`src/rtl/seq_divider_pkg.sv`:
```
// Shared types and constants for the sequential restoring divider.
package seq_divider_pkg;

    localparam int DEFAULT_WIDTH = 4;

    typedef enum logic [1:0] {
        IDLE,
        RUN,
        FINISH
    } state_t;

endpackage

```
`src/rtl/seq_divider_div_step.sv`:
```
// One combinational restoring shift-subtract step of the sequential divider.
module div_step #(
    parameter int WIDTH = 4
) (
    input  logic [WIDTH:0]   rem_in,
    input  logic             bit_in,
    input  logic [WIDTH-1:0] divisor,
    output logic [WIDTH:0]   rem_out,
    output logic             q_bit
);

    logic [WIDTH+1:0] shifted;
    logic [WIDTH+1:0] diff;

    // A borrow out of the widened subtraction means the trial failed, so restore.
    always_comb begin
        shifted = {rem_in, bit_in};
        diff    = shifted - {2'b00, divisor};
        q_bit   = ~diff[WIDTH+1];
        rem_out = q_bit ? diff[WIDTH:0] : shifted[WIDTH:0];
    end

endmodule

```
`src/rtl/seq_divider.sv`:
```
// Sequential restoring divider, one quotient bit per cycle, MSB first.
// Define SEQ_DIVIDER_EARLY_EXIT_EN to finish at once when DIVIDEND < DIVISOR.
module seq_divider
    import seq_divider_pkg::*;
#(
    parameter int WIDTH = DEFAULT_WIDTH
) (
    input  logic             CLK,
    input  logic             RST_N,
    input  logic             START,
    input  logic [WIDTH-1:0] DIVIDEND,
    input  logic [WIDTH-1:0] DIVISOR,
    output logic             BUSY,
    output logic             DONE,
    output logic [WIDTH-1:0] QUOTIENT,
    output logic [WIDTH-1:0] REMAINDER,
    output logic             DIV_BY_ZERO
);

    localparam int CW = $clog2(WIDTH + 1);
    localparam logic [CW-1:0] LAST_STEP = CW'(WIDTH - 1);

    state_t           state;
    state_t           next_state;
    logic [WIDTH-1:0] dvd_reg;
    logic [WIDTH-1:0] dvs_reg;
    logic [WIDTH:0]   rem_reg;
    logic [WIDTH:0]   rem_next;
    logic             q_bit;
    logic [CW-1:0]    count;
    logic             zero_div;
    logic             early_exit;
    logic             last_step;

    assign zero_div  = (DIVISOR == '0);
    assign last_step = (count == LAST_STEP);

`ifdef SEQ_DIVIDER_EARLY_EXIT_EN
    assign early_exit = (DIVIDEND < DIVISOR);
`else
    assign early_exit = 1'b0;
`endif

    div_step #(.WIDTH(WIDTH)) u_step (
        .rem_in  (rem_reg),
        .bit_in  (dvd_reg[WIDTH-1]),
        .divisor (dvs_reg),
        .rem_out (rem_next),
        .q_bit   (q_bit)
    );

    always_ff @(posedge CLK or negedge RST_N) begin
        if (!RST_N) state <= IDLE;
        else        state <= next_state;
    end

    always_comb begin
        next_state = state;
        BUSY       = 1'b0;
        DONE       = 1'b0;
        case (state)
            IDLE: begin
                if (START) next_state = (zero_div || early_exit) ? FINISH : RUN;
            end
            RUN: begin
                BUSY = 1'b1;
                if (last_step) next_state = FINISH;
            end
            FINISH: begin
                DONE       = 1'b1;
                next_state = IDLE;
            end
            default: next_state = IDLE;
        endcase
    end

    // The dividend register doubles as the quotient: each step shifts a dividend bit out and a quotient bit in.
    always_ff @(posedge CLK or negedge RST_N) begin
        if (!RST_N) begin
            dvd_reg     <= '0;
            dvs_reg     <= '0;
            rem_reg     <= '0;
            count       <= '0;
            QUOTIENT    <= '0;
            REMAINDER   <= '0;
            DIV_BY_ZERO <= 1'b0;
        end else begin
            case (state)
                IDLE: begin
                    if (START) begin
                        dvd_reg <= DIVIDEND;
                        dvs_reg <= DIVISOR;
                        rem_reg <= '0;
                        count   <= '0;
                        if (zero_div) begin
                            QUOTIENT    <= '1;
                            REMAINDER   <= DIVIDEND;
                            DIV_BY_ZERO <= 1'b1;
                        end else if (early_exit) begin
                            QUOTIENT    <= '0;
                            REMAINDER   <= DIVIDEND;
                            DIV_BY_ZERO <= 1'b0;
                        end
                    end
                end
                RUN: begin
                    rem_reg <= rem_next;
                    dvd_reg <= {dvd_reg[WIDTH-2:0], q_bit};
                    count   <= count + 1'b1;
                    if (last_step) begin
                        QUOTIENT    <= {dvd_reg[WIDTH-2:0], q_bit};
                        REMAINDER   <= rem_next[WIDTH-1:0];
                        DIV_BY_ZERO <= 1'b0;
                    end
                end
                default: ;
            endcase
        end
    end

endmodule
```
`config.mk`:
```
export PLATFORM = ihp-sg13g2
export DESIGN_NAME = seq_divider
export DESIGN_NICKNAME = d
export VERILOG_FILES = /design/src/rtl/seq_divider_pkg.sv /design/src/rtl/seq_divider_div_step.sv /design/src/rtl/seq_divider.sv
export SDC_FILE = /design/constraint.sdc
export NUM_CORES = 1
export LEC_CHECK = 0
export BUFFER_PORTS_ARGS = -buffer_cell sg13g2_buf_2
export CORE_MARGIN = 24
export CORE_UTILIZATION = 57
export CTS_CLUSTER_SIZE = 5
export DETAILED_ROUTE_END_ITERATION = 7
export PLACE_DENSITY = 0.8
export SETUP_SLACK_MARGIN = 0.3
export SLEW_MARGIN = 10
export SYNTH_ARGS = -nofsm -noshare
export SYNTH_HDL_FRONTEND = slang
export SYNTH_SLANG_ARGS = --single-unit
export TNS_END_PERCENT = 5
```
`constraint.sdc`:
```
create_clock -name CLK -period 1.9 [get_ports CLK]
set_clock_uncertainty 0.05 [all_clocks]
set_input_delay 0.095 -clock CLK [delete_from_list [all_inputs] [get_ports CLK]]
set_output_delay 0.095 -clock CLK [all_outputs]
set_load 0.005 [all_outputs]
```
Word level (Yosys, flattened, before mapping)
Index checks and enable logic that the tools add are counted.

word-level totals
  register bits = 27
  bits in latches = 0
  RAM bits = 0
  ROM bits = 0
  input port bits = 11
  memories = 0

cells by class
  add/subtract/negate cells = 2
  $mul = 0
  divide/modulo/power cells = 0
  $lt $le $gt $ge = 0
  eq/ne operators = 6
  shift operators = 0
  mux-type cells = 25
  bitwise operators = 1
  reduce and logical (&&, ||, !) cells = 7

operators by type and width
  operator                                                                count
  4-bit 2-to-1 mux                                                        7
  4-bit one-hot mux with 2 select lines                                   3
  5-bit 2-to-1 mux                                                        2
  5-bit one-hot mux with 2 select lines                                   1
  2-bit 2-to-1 mux                                                        3
  2-bit inequality test (second input constant)                           3
  3-bit one-hot mux with 2 select lines                                   1
  2-bit AND reduction                                                     3
  6-bit by 4-bit subtractor with 6-bit output                             1
  1-bit 2-to-1 mux                                                        5
  4-bit zero test                                                         1
  2-bit one-hot mux with 2 select lines                                   1
  4-bit AND reduction                                                     1
  3-bit by 1-bit adder with 3-bit output (second input constant)          1
  3-bit by 2-bit equality test with 1-bit output (second input constant)  1
  3-bit 2-to-1 mux                                                        1
  2-bit by 1-bit equality test with 1-bit output (second input constant)  1
  2-bit equality test (second input constant)                             1
  2-bit zero test                                                         1
  1-bit one-hot mux with 2 select lines                                   1
  2-bit nonzero test                                                      1
  1-bit inverter                                                          1

Longest topological paths before layout
Gate-level depths: netlist (run 1).

  depth in word-level cells = 4
  depth in mapped cells = 8
  mapped depth without buffers = 6

Modules after synthesis
A second synthesis (run 1) with hierarchy kept.

second synthesis, totals
  cells, all modules = 140
  area total of the unflattened synthesis = 2555.8 µm²

by module, submodules not included
  module       instances  cells an instance  area an instance (µm²)  sequential area each (µm²)
  seq_divider  1          105                2174.9                  1322.7
  div_step     1          35                 380.9                   0.0

Worst setup path after synthesis (run 1)
Ideal clock, no wire load.

  kind = register -> register
  start point = reg rem_reg[0]
  end point = reg REMAINDER[0]
  library setup time = 0.127 ns
  arrival time = 1.197 ns
  required time = 1.723 ns
  setup slack = 0.525 ns
  stages on the path, launching flop included = 8
  path buffers = 1
  clock period less this slack = 1.375 ns
  cell sequence = dfrbpq_1 > nand2b_1 > a221oi_1 > nor2_1 > a221oi_1 > buf_4 > mux2_1 > a22oi_1

between the ends
  longest elaborated chain between the ends = 4

RTL lines
  what                                         line                        text
  start, declared                              seq_divider.sv:27           logic [WIDTH:0] rem_reg;
  start signal, assigned                       seq_divider.sv:107          rem_reg <= rem_next;
  6-bit by 4-bit subtractor with 6-bit output  seq_divider_div_step.sv:18  diff = shifted - {2'b00, divisor};
  5-bit 2-to-1 mux                             seq_divider_div_step.sv:20  rem_out = q_bit ? diff[WIDTH:0] : shifted[WIDTH:0];
  4-bit 2-to-1 mux                             seq_divider.sv:110          if (last_step) begin
  4-bit one-hot mux with 2 select lines        seq_divider.sv:88           case (state)
  end signal, assigned                         seq_divider.sv:112          REMAINDER <= rem_next[WIDTH-1:0];
  end, declared                                seq_divider.sv:16           output logic [WIDTH-1:0] REMAINDER,

Every way passes these cells. The select of a mux whose other input is x is not followed.
A chain may end at the register's enable or synchronous reset.

Final worst setup path (run 1)
  start point = in DIVISOR[2]
  end point = reg REMAINDER[2]

between the ends
  longest elaborated chain between the ends = 3

RTL lines
  what                                    line               text
  start, declared                         seq_divider.sv:12  input logic [WIDTH-1:0] DIVISOR,
  4-bit zero test                         seq_divider.sv:35  assign zero_div = (DIVISOR == '0);
  2-bit inequality test (no source line)  --
  4-bit AND reduction (no source line)    --

Every way passes these cells.

==> flow_summary.ini, run 1 <==
[floorplanning]
num_io_pins = 22
die_h_microns = 116.9
dieArea_sq_mm = 0.01366
coreArea_sq_mm = 0.004411
std_cell_rows = 17
die_w_microns = 116.9
tapCellCount = 0
start_util_pct = 61.29

[clock_tree]
cts.sinks = 27
clkSlewWorstSetupHoldPaths_ns = 0.08
clock_path_buffers = 2
cts_tree = built
cts_buffers = 5
clk_latency_ns = 0.20
cts.htree.levels = 2
cts_root_buf = buf_2

[worst_setup_path]
cp-startpoint = DIVISOR[2]
crit_path_top_delay_cell = dlygate4sd3_1
reg2reg_slack_ns = 0.45
critPathMaxStageDelay_ns = 0.36
crit_path_start_kind = primary input
critPathRequiredTime_ns = 1.94
worstPathArrival_ns = 1.59
r2r_start = rem_reg[0]$_DFFE_PN0P_
r2r_cells = 8
rr_endpoint = REMAINDER[0]$_DFFE_PN0P_
critPathCaptureType = flop
critPathKind = primary input to flop
worstPathMaxFanout = 8
crit_chain = dlygate4sd3_1 -> buf_2 -> nor4_1 -> a21oi_1 -> buf_1 -> a221oi_1 -> o21ai_1

[layout]
seqCellArea_sq_mm = 0.001323
layout-drive-gt1-share_pct = 13.76
largest_reg_flops = 5
syn_to_final_growth_pct = 12.08
utilization_pct = 68.70
multi_input_comb_area_sq_mm = 0.001201
diodes = 0
fillerInstances = 219
final_cell_mix = 28 x buf_2, 27 x dfrbpq_1, 22 x inv_1, 19 x nand2_1, 16 x buf_1
final_cells = 218
nets = 230
layout_commonest_cell = buf_2

[route]
vias_per_cell = 6.211
wl_per_cell_microns = 22.83
num_vias = 1354
antenna_left = 0
routed_wl_mm = 4.978
dr.pass1.iters = 4
drt_iter0_drc = 112
drc = 0

[global_route]
grt_pass1_wl_mm = 8.215
grtUsageTotal_pct = 5.215
grt_pass1_vias = 1368
antenna_found_initial = 0
grt_max_degree = 9
grt_overflow = 0

[sta]
max_freq_mhz = 647.6
rsz0062_at_grt = no
slew_viol_final = 0
setup_viol = 0
drv_fanout = 0
fin_crit_sh_pct = 81.27
fin_tns_setup_ns = 0
hold_violations = 0
worstMarginPinSlew_ns = 0.3722
slew_headroom_pct = 85.16
fin_crit_ns = 1.544

[power_and_ir_drop]
power_mw = 2.462
ir_drop_mv = 6.309
power_density_mw_per_mm2 = 812.6
p_leak_nw = 100.8

[synthesis]
synth_top_area_share_pct = 48.93
synth_area_leaders = dfrbpq_1 49%, nand2_1 5.1%, o21ai_1 5.0%, inv_1 4.2%, a22oi_1 4.0%
yosys_warnings = 1
ys_ff_latch = 27
synth_cell_types = 27
syn_area_per_cell_sq_um = 15.02
netlist_area_sq_mm = 0.002703
ys_seq_area_share_pct = 48.93
yosysTopAreaCell = dfrbpq_1
syn-num-nets = 191
netlist_instances = 180

[worst_hold_path]
worstHoldPathType = primary input to flop
whs_path_depth = 3
holdPathEnd = dvs_reg[3]$_DFFE_PN0P_
hold_path_startpoint = DIVISOR[3]

[place]
hpwlAfterDp_mm = 3.924
port_buffers = 21
dp_cells = 206
gp_congestion = 0.4975

[run_status]
status = finished clean

[flow_run]
cap_violations = 0
==> cell type report <==
| class | count | area share [%] |
|---|---|---|
| clock buffer | 5 | 1.497 |
| clock inverter | 1 | 0.1796 |
| inverter | 21 | 3.772 |
| multi-input combinational | 124 | 39.64 |
| sequential | 27 | 43.65 |
| timing repair buffer | 40 | 11.26 |
==> worst max-delay path: cells and delay by family <==
family / cells / cell delay (ns)
and+or+nand+nor: 1 / 0.30
buffers and inverters: 3 / 0.64
AOI/OAI and AO/OA: 3 / 0.55
==> cells by family (layout without fill, tap and decap cells) <==
kind of cell | after synthesis | after routing | share of synthesized area, %
AO/OA/AOI/OAI | 42 | 42 | 16.30
XOR/XNOR | 2 | 2 | 1.074
buffers and inverters | 29 | 67 | 6.645
flip-flops | 27 | 27 | 48.93
multiplexers | 3 | 3 | 2.014
AND/OR/NAND/NOR | 77 | 77 | 25.04
==> routing by layer <==
metal | vias to the layer above | track usage, % | wire (microns) | share of wire (%)
Metal5 | - | 0 | 0 | 0
Metal4 | 0 | 0 | 175 | 3.5
Metal3 | 43 | 8.003 | 2161 | 43
Metal2 | 599 | 13.50 | 2641 | 53
Metal1 | 712 | - | - | -
==> report_power, final <==
part           internal [mW]  switching [mW]
Sequential              1.13           0.144
Combinational          0.473           0.554
Clock                 0.0546           0.110
==> Yosys cell counts (all sizes together) <==
cell type  number
dfrbpq         27
inv            21
nand2          19
o21ai          15
nor2           14
a22oi          10
a21oi           9
and2            8
buf             8
a221oi          7
nand2b          7
nor2b           7
nor3            7
nand3           6
mux2            3
nand3b          3
nand4           2
a21o            1
nor4            1
or2             1
or3             1
or4             1
xnor2           1
xor2            1
==> worst max-delay path by stage <==
| stage | cells after the start | to |
|---|---|---|
| after floorplan | 7 | REMAINDER[0]$_DFFE_PN0P_ |
| after global placement | 7 | rem_reg[2]$_DFFE_PN0P_ |
| after detailed placement | 7 | dvd_reg[0]$_DFFE_PN0P_ |
| after CTS | 8 | dvd_reg[0]$_DFFE_PN0P_ |
| after global routing | 7 | REMAINDER[2]$_DFFE_PN0P_ |
| final | 7 | REMAINDER[2]$_DFFE_PN0P_ |
==> through the flow <==
| stage | hold slack (ns) | instance area (sq um) | setup slack, ns |
|---|---|---|---|
| 2_1_floorplan | 0.1406 | 2703 | 0.5253 |
| 3_3_place_gp | 0.2144 | 2923 | 0.3336 |
| 3_5_place_dp | 0.2164 | 2923 | 0.1722 |
| 4_1_cts | 0.01043 | 3014 | 0.3556 |
| 5_1_grt | 0.005966 | 3030 | 0.3159 |
| 6_report | 0.01812 | 3030 | 0.3559 |
==> repair_timing <==
item / 4_1_cts / 5_1_grt
endpoints found under the setup margin: 8 / 8
hold buffers: 1 / 0
pin swaps: 1 / 1
resized for setup: 0 / 0
hold endpoints to repair: 1 / 0
setup buffers: 3 / 2
(Power assumes the default switching activity.)
==> inputs of run 2 (changes only) <==
Settings changed: CORE_UTILIZATION 57 to 51, PLACE_DENSITY 0.8 to 0.75.
Clock period 1.9 ns to 1.25 ns, I/O delays scaled along.
==> flow_summary.ini, run 2 (same netlist as run 1, synthesis figures left out) <==
[run_status]
status = finished, violations left
violations = setup timing

[sta]
slew_headroom_pct = 89.17
max_freq_mhz = 726.6
slew_viol_final = 0
fin_crit_ns = 1.376
setup_viol = 10
worstMarginPinSlew_ns = 0.2714
drv_fanout = 0
hold_violations = 0
fin_crit_sh_pct = 110.1
fin_tns_setup_ns = -0.6448
rsz0062_at_grt = yes
setup_slack_ns = -0.1264

[power_and_ir_drop]
p_leak_nw = 117.9
sw_frac_of_total_pct = 32.50
pwr-share-clk_pct = 7.9
ir_drop_mv = 12.02
switchingPower_mw = 1.359
combPwrFrac_pct = 47.3
power_frac_seq_pct = 44.8
power_density_mw_per_mm2 = 1244
p_int_mw = 2.823

[flow_run]
cap_violations = 0

[floorplanning]
std_cell_rows = 18
tapCellCount = 0
dieArea_sq_mm = 0.01459
num_io_pins = 22
coreArea_sq_mm = 0.004932
die_h_microns = 120.8
start_util_pct = 54.82
die_w_microns = 120.8

[place]
placed_area_sq_mm = 0.003132
hpwlAfterDp_mm = 4.190
dp_cells = 234
port_buffers = 21
gp_congestion = 0.4795
pre_cts_slack_ns = -0.09653

[layout]
syn_to_final_growth_pct = 24.30
largest_reg_flops = 5
final_cell_mix = 37 x buf_1, 28 x buf_2, 25 x dfrbpq_1, 21 x inv_1, 18 x nand2_1
finish.instance_area_sq_mm = 0.003360
fillerInstances = 244
layout-drive-gt1-share_pct = 18.15
final_cells = 248
diodes = 0
nets = 260
layout_commonest_cell = buf_1

[worst_setup_path]
path_buf_inv = 2
worstPathMaxFanout = 5
crit_family = compound AO/OA/AOI/OAI gates
cpMostUsedCell = a221oi_1
crit_path_start_kind = flop
worstPathArrival_ns = 1.40
critPathRequiredTime_ns = 1.27
crit_chain = nand2b_2 -> a221oi_1 -> buf_1 -> o21ai_1 -> a221oi_1 -> buf_2 -> mux2_1 -> a22oi_1
critPathKind = flop to flop
critPathMaxStageDelay_ns = 0.20
crit_path_top_delay_cell = a221oi_1
critPathCaptureType = flop

[clock_tree]
clock_path_buffers = 2
cts.htree.levels = 2
cts.sinks = 27
cts_buffers = 5
clk_latency_ns = 0.20
cts_root_buf = buf_4
cts_tree = built
clkSlewWorstSetupHoldPaths_ns = 0.05

[route]
wl_per_cell_microns = 22.05
drt_iter0_drc = 136
num_vias = 1499
routed_wl_mm = 5.469
dr.pass1.iters = 4
antenna_left = 0
drc = 0
vias_per_cell = 6.044

[global_route]
grt_overflow = 0
grt_pass1_vias = 1433
grt_pass1_wl_mm = 8.820
grt_max_degree = 9
antenna_found_initial = 0
grtUsageTotal_pct = 5.412

[worst_hold_path]
worstHoldPathType = primary input to flop
-- run 2: layout make-up --
class,instances,area [sq um],area share [%]
clock buffers,5,72.58,2.160
flip-flops and latches,27,1326,39.47
inverters,21,119.8,3.564
multi-input cells,124,1219,36.29
clock inverters,1,5.443,0.1620
repair buffers,70,616.9,18.36
-- run 2: path summary, 6_finish.rpt --
path,start,endpoint,slack (ns),cells after the start
worst max-delay path,dvd_reg[3]$_DFFE_PN0P_,REMAINDER[0]$_DFFE_PN0P_,-0.13,8
worst min-delay path,DIVISOR[1],dvs_reg[1]$_DFFE_PN0P_,0.01,2
worst max register to register,dvd_reg[3]$_DFFE_PN0P_,REMAINDER[0]$_DFFE_PN0P_,-0.13,8
worst min register to register,QUOTIENT[1]$_DFFE_PN0P_,QUOTIENT[1]$_DFFE_PN0P_,0.24,2
max in group asynchronous,RST_N,QUOTIENT[2]$_DFFE_PN0P_,0.81,2
min in group asynchronous,RST_N,REMAINDER[1]$_DFFE_PN0P_,0.04,1
-- run 2: worst register-to-register path, delay by kind of cell (launching register included) --
kind,cells,stage delay (ns)
buf+inv,2,0.27
flops,1,0.19
mux,1,0.18
simple gates,1,0.12
compound gates,4,0.45
-- run 2: layer usage --
layer	GRT usage [%]	vias up	routed length, microns
Metal3	8.146	58	2396
Metal2	14.23	664	2796
Metal4	0	0	276
Metal5	0	-	0
Metal1	-	777	-
-- run 2: through the flow --
step	utilization (%)	hold slack [ns]	power (mW)
2_1_floorplan	-	0.1081	2.997
5_1_grt	68.14	0.007783	4.494
6_report	68.14	0.01250	4.182
3_5_place_dp	63.50	0.1871	3.632
3_3_place_gp	63.50	0.1800	3.552
4_1_cts	66.59	0.01033	4.012
-- run 2: power groups by stage --
stage	Sequential, mW	Combinational (mW)	Clock [mW]
floorplan	1.90	1.10	0
CTS	1.87	1.81	0.334
global route	1.91	2.22	0.368
finish	1.87	1.98	0.332
detailed placement	1.88	1.75	0
global placement	1.88	1.68	0
-- run 2: timing repair --
item | CTS | global route
hold buffers | 2 | 0
endpoints found under the setup margin | 18 | 25
cloned | 0 | 0
hold endpoints to repair | 2 | 0
pin swaps | 6 | 5
setup buffers | 4 | 2
gates resized for setup | 4 | 15
==> inputs of run 3 (changes only) <==
Settings changed: REMOVE_ABC_BUFFERS set to 1.
==> flow_summary.ini, run 3 (same netlist as run 1, synthesis figures left out) <==
[worst_setup_path]
r2r_start = dvd_reg[3]$_DFFE_PN0P_
critPathMaxStageDelay_ns = 0.20
critPathCaptureType = flop
cp-startpoint = dvd_reg[3]$_DFFE_PN0P_
worstPathArrival_ns = 1.44
reg2reg_slack_ns = -0.18
crit_path_top_delay_cell = a221oi_1
rr_endpoint = REMAINDER[0]$_DFFE_PN0P_
r2r_cells = 8
worstPathMaxFanout = 6
cpMostUsedCell = a221oi_1
crit_chain = nand2b_2 -> a221oi_1 -> buf_1 -> o21ai_1 -> a221oi_1 -> buf_2 -> mux2_1 -> a22oi_1
cp-endpoint = REMAINDER[0]$_DFFE_PN0P_
crit_path_start_kind = flop
critPathKind = flop to flop
critPathRequiredTime_ns = 1.26

[floorplanning]
die_h_microns = 120.8
std_cell_rows = 18
die_w_microns = 120.8
tapCellCount = 0
dieArea_sq_mm = 0.01459
num_io_pins = 22
coreArea_sq_mm = 0.004932
start_util_pct = 54.82

[run_status]
status = finished, violations left
violations = setup timing

[power_and_ir_drop]
pwr-share-clk_pct = 7.8
switchingPower_mw = 1.373
power_density_mw_per_mm2 = 1252
p_leak_nw = 121.5
combPwrFrac_pct = 47.1
sw_frac_of_total_pct = 32.83
power_mw = 4.183
power_frac_seq_pct = 45.1
p_int_mw = 2.810
ir_drop_mv = 11.82

[route]
routed_wl_mm = 5.613
wl_per_cell_microns = 22.54
wl_metal3_mm = 2.339
drt_iter0_drc = 89
drc = 0
antenna_left = 0
metal4_length_microns = 161
num_vias = 1531
vias_per_cell = 6.149
wl_metal2_mm = 3.112
dr.pass1.iters = 4

[place]
gp_congestion = 0.4730
dp_cells = 232
port_buffers = 21
hpwlAfterDp_mm = 4.311

[sta]
hold_ws_ns = 0.02129
hold_violations = 0
rsz0062_at_grt = yes
slew_viol_final = 0
fin_crit_ns = 1.425
setup_slack_ns = -0.1753
worstMarginPinSlew_ns = 0.2662
max_freq_mhz = 701.6
drv_fanout = 0
slew_headroom_pct = 89.38
fin_crit_sh_pct = 114.0
setup_viol = 11

[global_route]
antenna_found_initial = 0
grt_pass1_wl_mm = 8.820
grtUsageTotal_pct = 5.377
grt_max_degree = 9
grt_pass1_vias = 1475
grt_overflow = 0

[layout]
diodes = 0
layout-drive-gt1-share_pct = 18.88
layout_commonest_cell = buf_1
syn_to_final_growth_pct = 23.62
largest_reg_flops = 5
final_cell_mix = 36 x buf_1, 32 x buf_2, 25 x dfrbpq_1, 21 x inv_1, 19 x nand2_1
nets = 261
fillerInstances = 233
final_cells = 249

[worst_hold_path]
worstHoldPathType = primary input to flop

[flow_run]
cap_violations = 0

[clock_tree]
cts.htree.levels = 2
cts_tree = built
cts.sinks = 27
cts_root_buf = buf_4
clk_latency_ns = 0.19
clkSlewWorstSetupHoldPaths_ns = 0.05
cts_buffers = 5
clock_path_buffers = 2
## run 3: changes by cell type in the layout (fill, tap and decap cells not counted)
cell / delta
nor2b_1: -1
nand2_1: +1
nand2_2: -1
buf_1: -1
buf_2: +4
nor2b_2: +1
buf_8: -2
## run 3: what timing repair did
item / 4_1_cts / 5_1_grt
gates resized for setup: 11 / 6
pin swaps: 13 / 3
setup buffers: 5 / 4
setup endpoints to repair: 22 / 19
gates cloned: 0 / 0
hold endpoints to repair: 2 / 0
hold buffers: 2 / 0
## run 3: critical path, delay by kind of cell, from the launching register on
| kind | cells | cell delay, ns |
|---|---|---|
| and+or+nand+nor | 1 | 0.12 |
| muxes | 1 | 0.18 |
| AOI/OAI and AO/OA | 4 | 0.49 |
| buffers and inverters | 2 | 0.29 |
| DFF | 1 | 0.18 |
## run 3: power groups by stage
stage	clock network [mW]	logic, mW	registers, mW
after CTS	0.332	1.86	1.88
after global placement	0	1.66	1.88
final	0.326	1.97	1.88
after global routing	0.367	2.17	1.92
after detailed placement	0	1.74	1.89
after floorplan	0	1.03	1.91
## run 3: layout make-up
class                           count  area (sq um)  area share (%)
Sequential cell                    27          1326           39.69
Multi-Input combinational cell    124          1219           36.48
Timing Repair Buffer               71         598.8           17.92
Inverter                           21         119.8           3.583
Clock buffer                        5         72.58           2.172
Clock inverter                      1         5.443          0.1629
## run 3: stage by stage
stage               TNS (ns)  utilization, %  cell area (sq um)  worst slack, ns
detailed placement   -0.3502           63.25               3119          -0.1122
CTS                  -0.6890           66.78               3293          -0.1301
global placement    -0.03695           63.25               3119         -0.02673
global route          -2.324           67.77               3342          -0.2540
floorplan             -2.085               -               2638          -0.3202
finish                -1.173           67.77               3342          -0.1753
## run 3: metal layers
| layer | track usage [%] | vias to the layer above | share of wire, % |
|---|---|---|---|
| Metal5 | 0 | - | 0 |
| Metal4 | 0 | 0 | 2.9 |
| Metal3 | 7.971 | 49 | 42 |
| Metal2 | 14.30 | 703 | 55 |
| Metal1 | - | 779 | - |
## run 3: worst min-delay path by stage
stage	start	end	slack, ns	cells past startpoint
final	DIVISOR[1]	dvs_reg[1]$_DFFE_PN0P_	0.02	2
after global routing	DIVISOR[1]	dvs_reg[1]$_DFFE_PN0P_	0.003	2
after CTS	DIVISOR[1]	dvs_reg[1]$_DFFE_PN0P_	0.02	2
after detailed placement	DIVISOR[2]	dvs_reg[2]$_DFFE_PN0P_	0.19	3
after global placement	DIVISOR[3]	dvs_reg[3]$_DFFE_PN0P_	0.18	3
after floorplan	RST_N	DIV_BY_ZERO$_DFFE_PN0P_	0.11	0
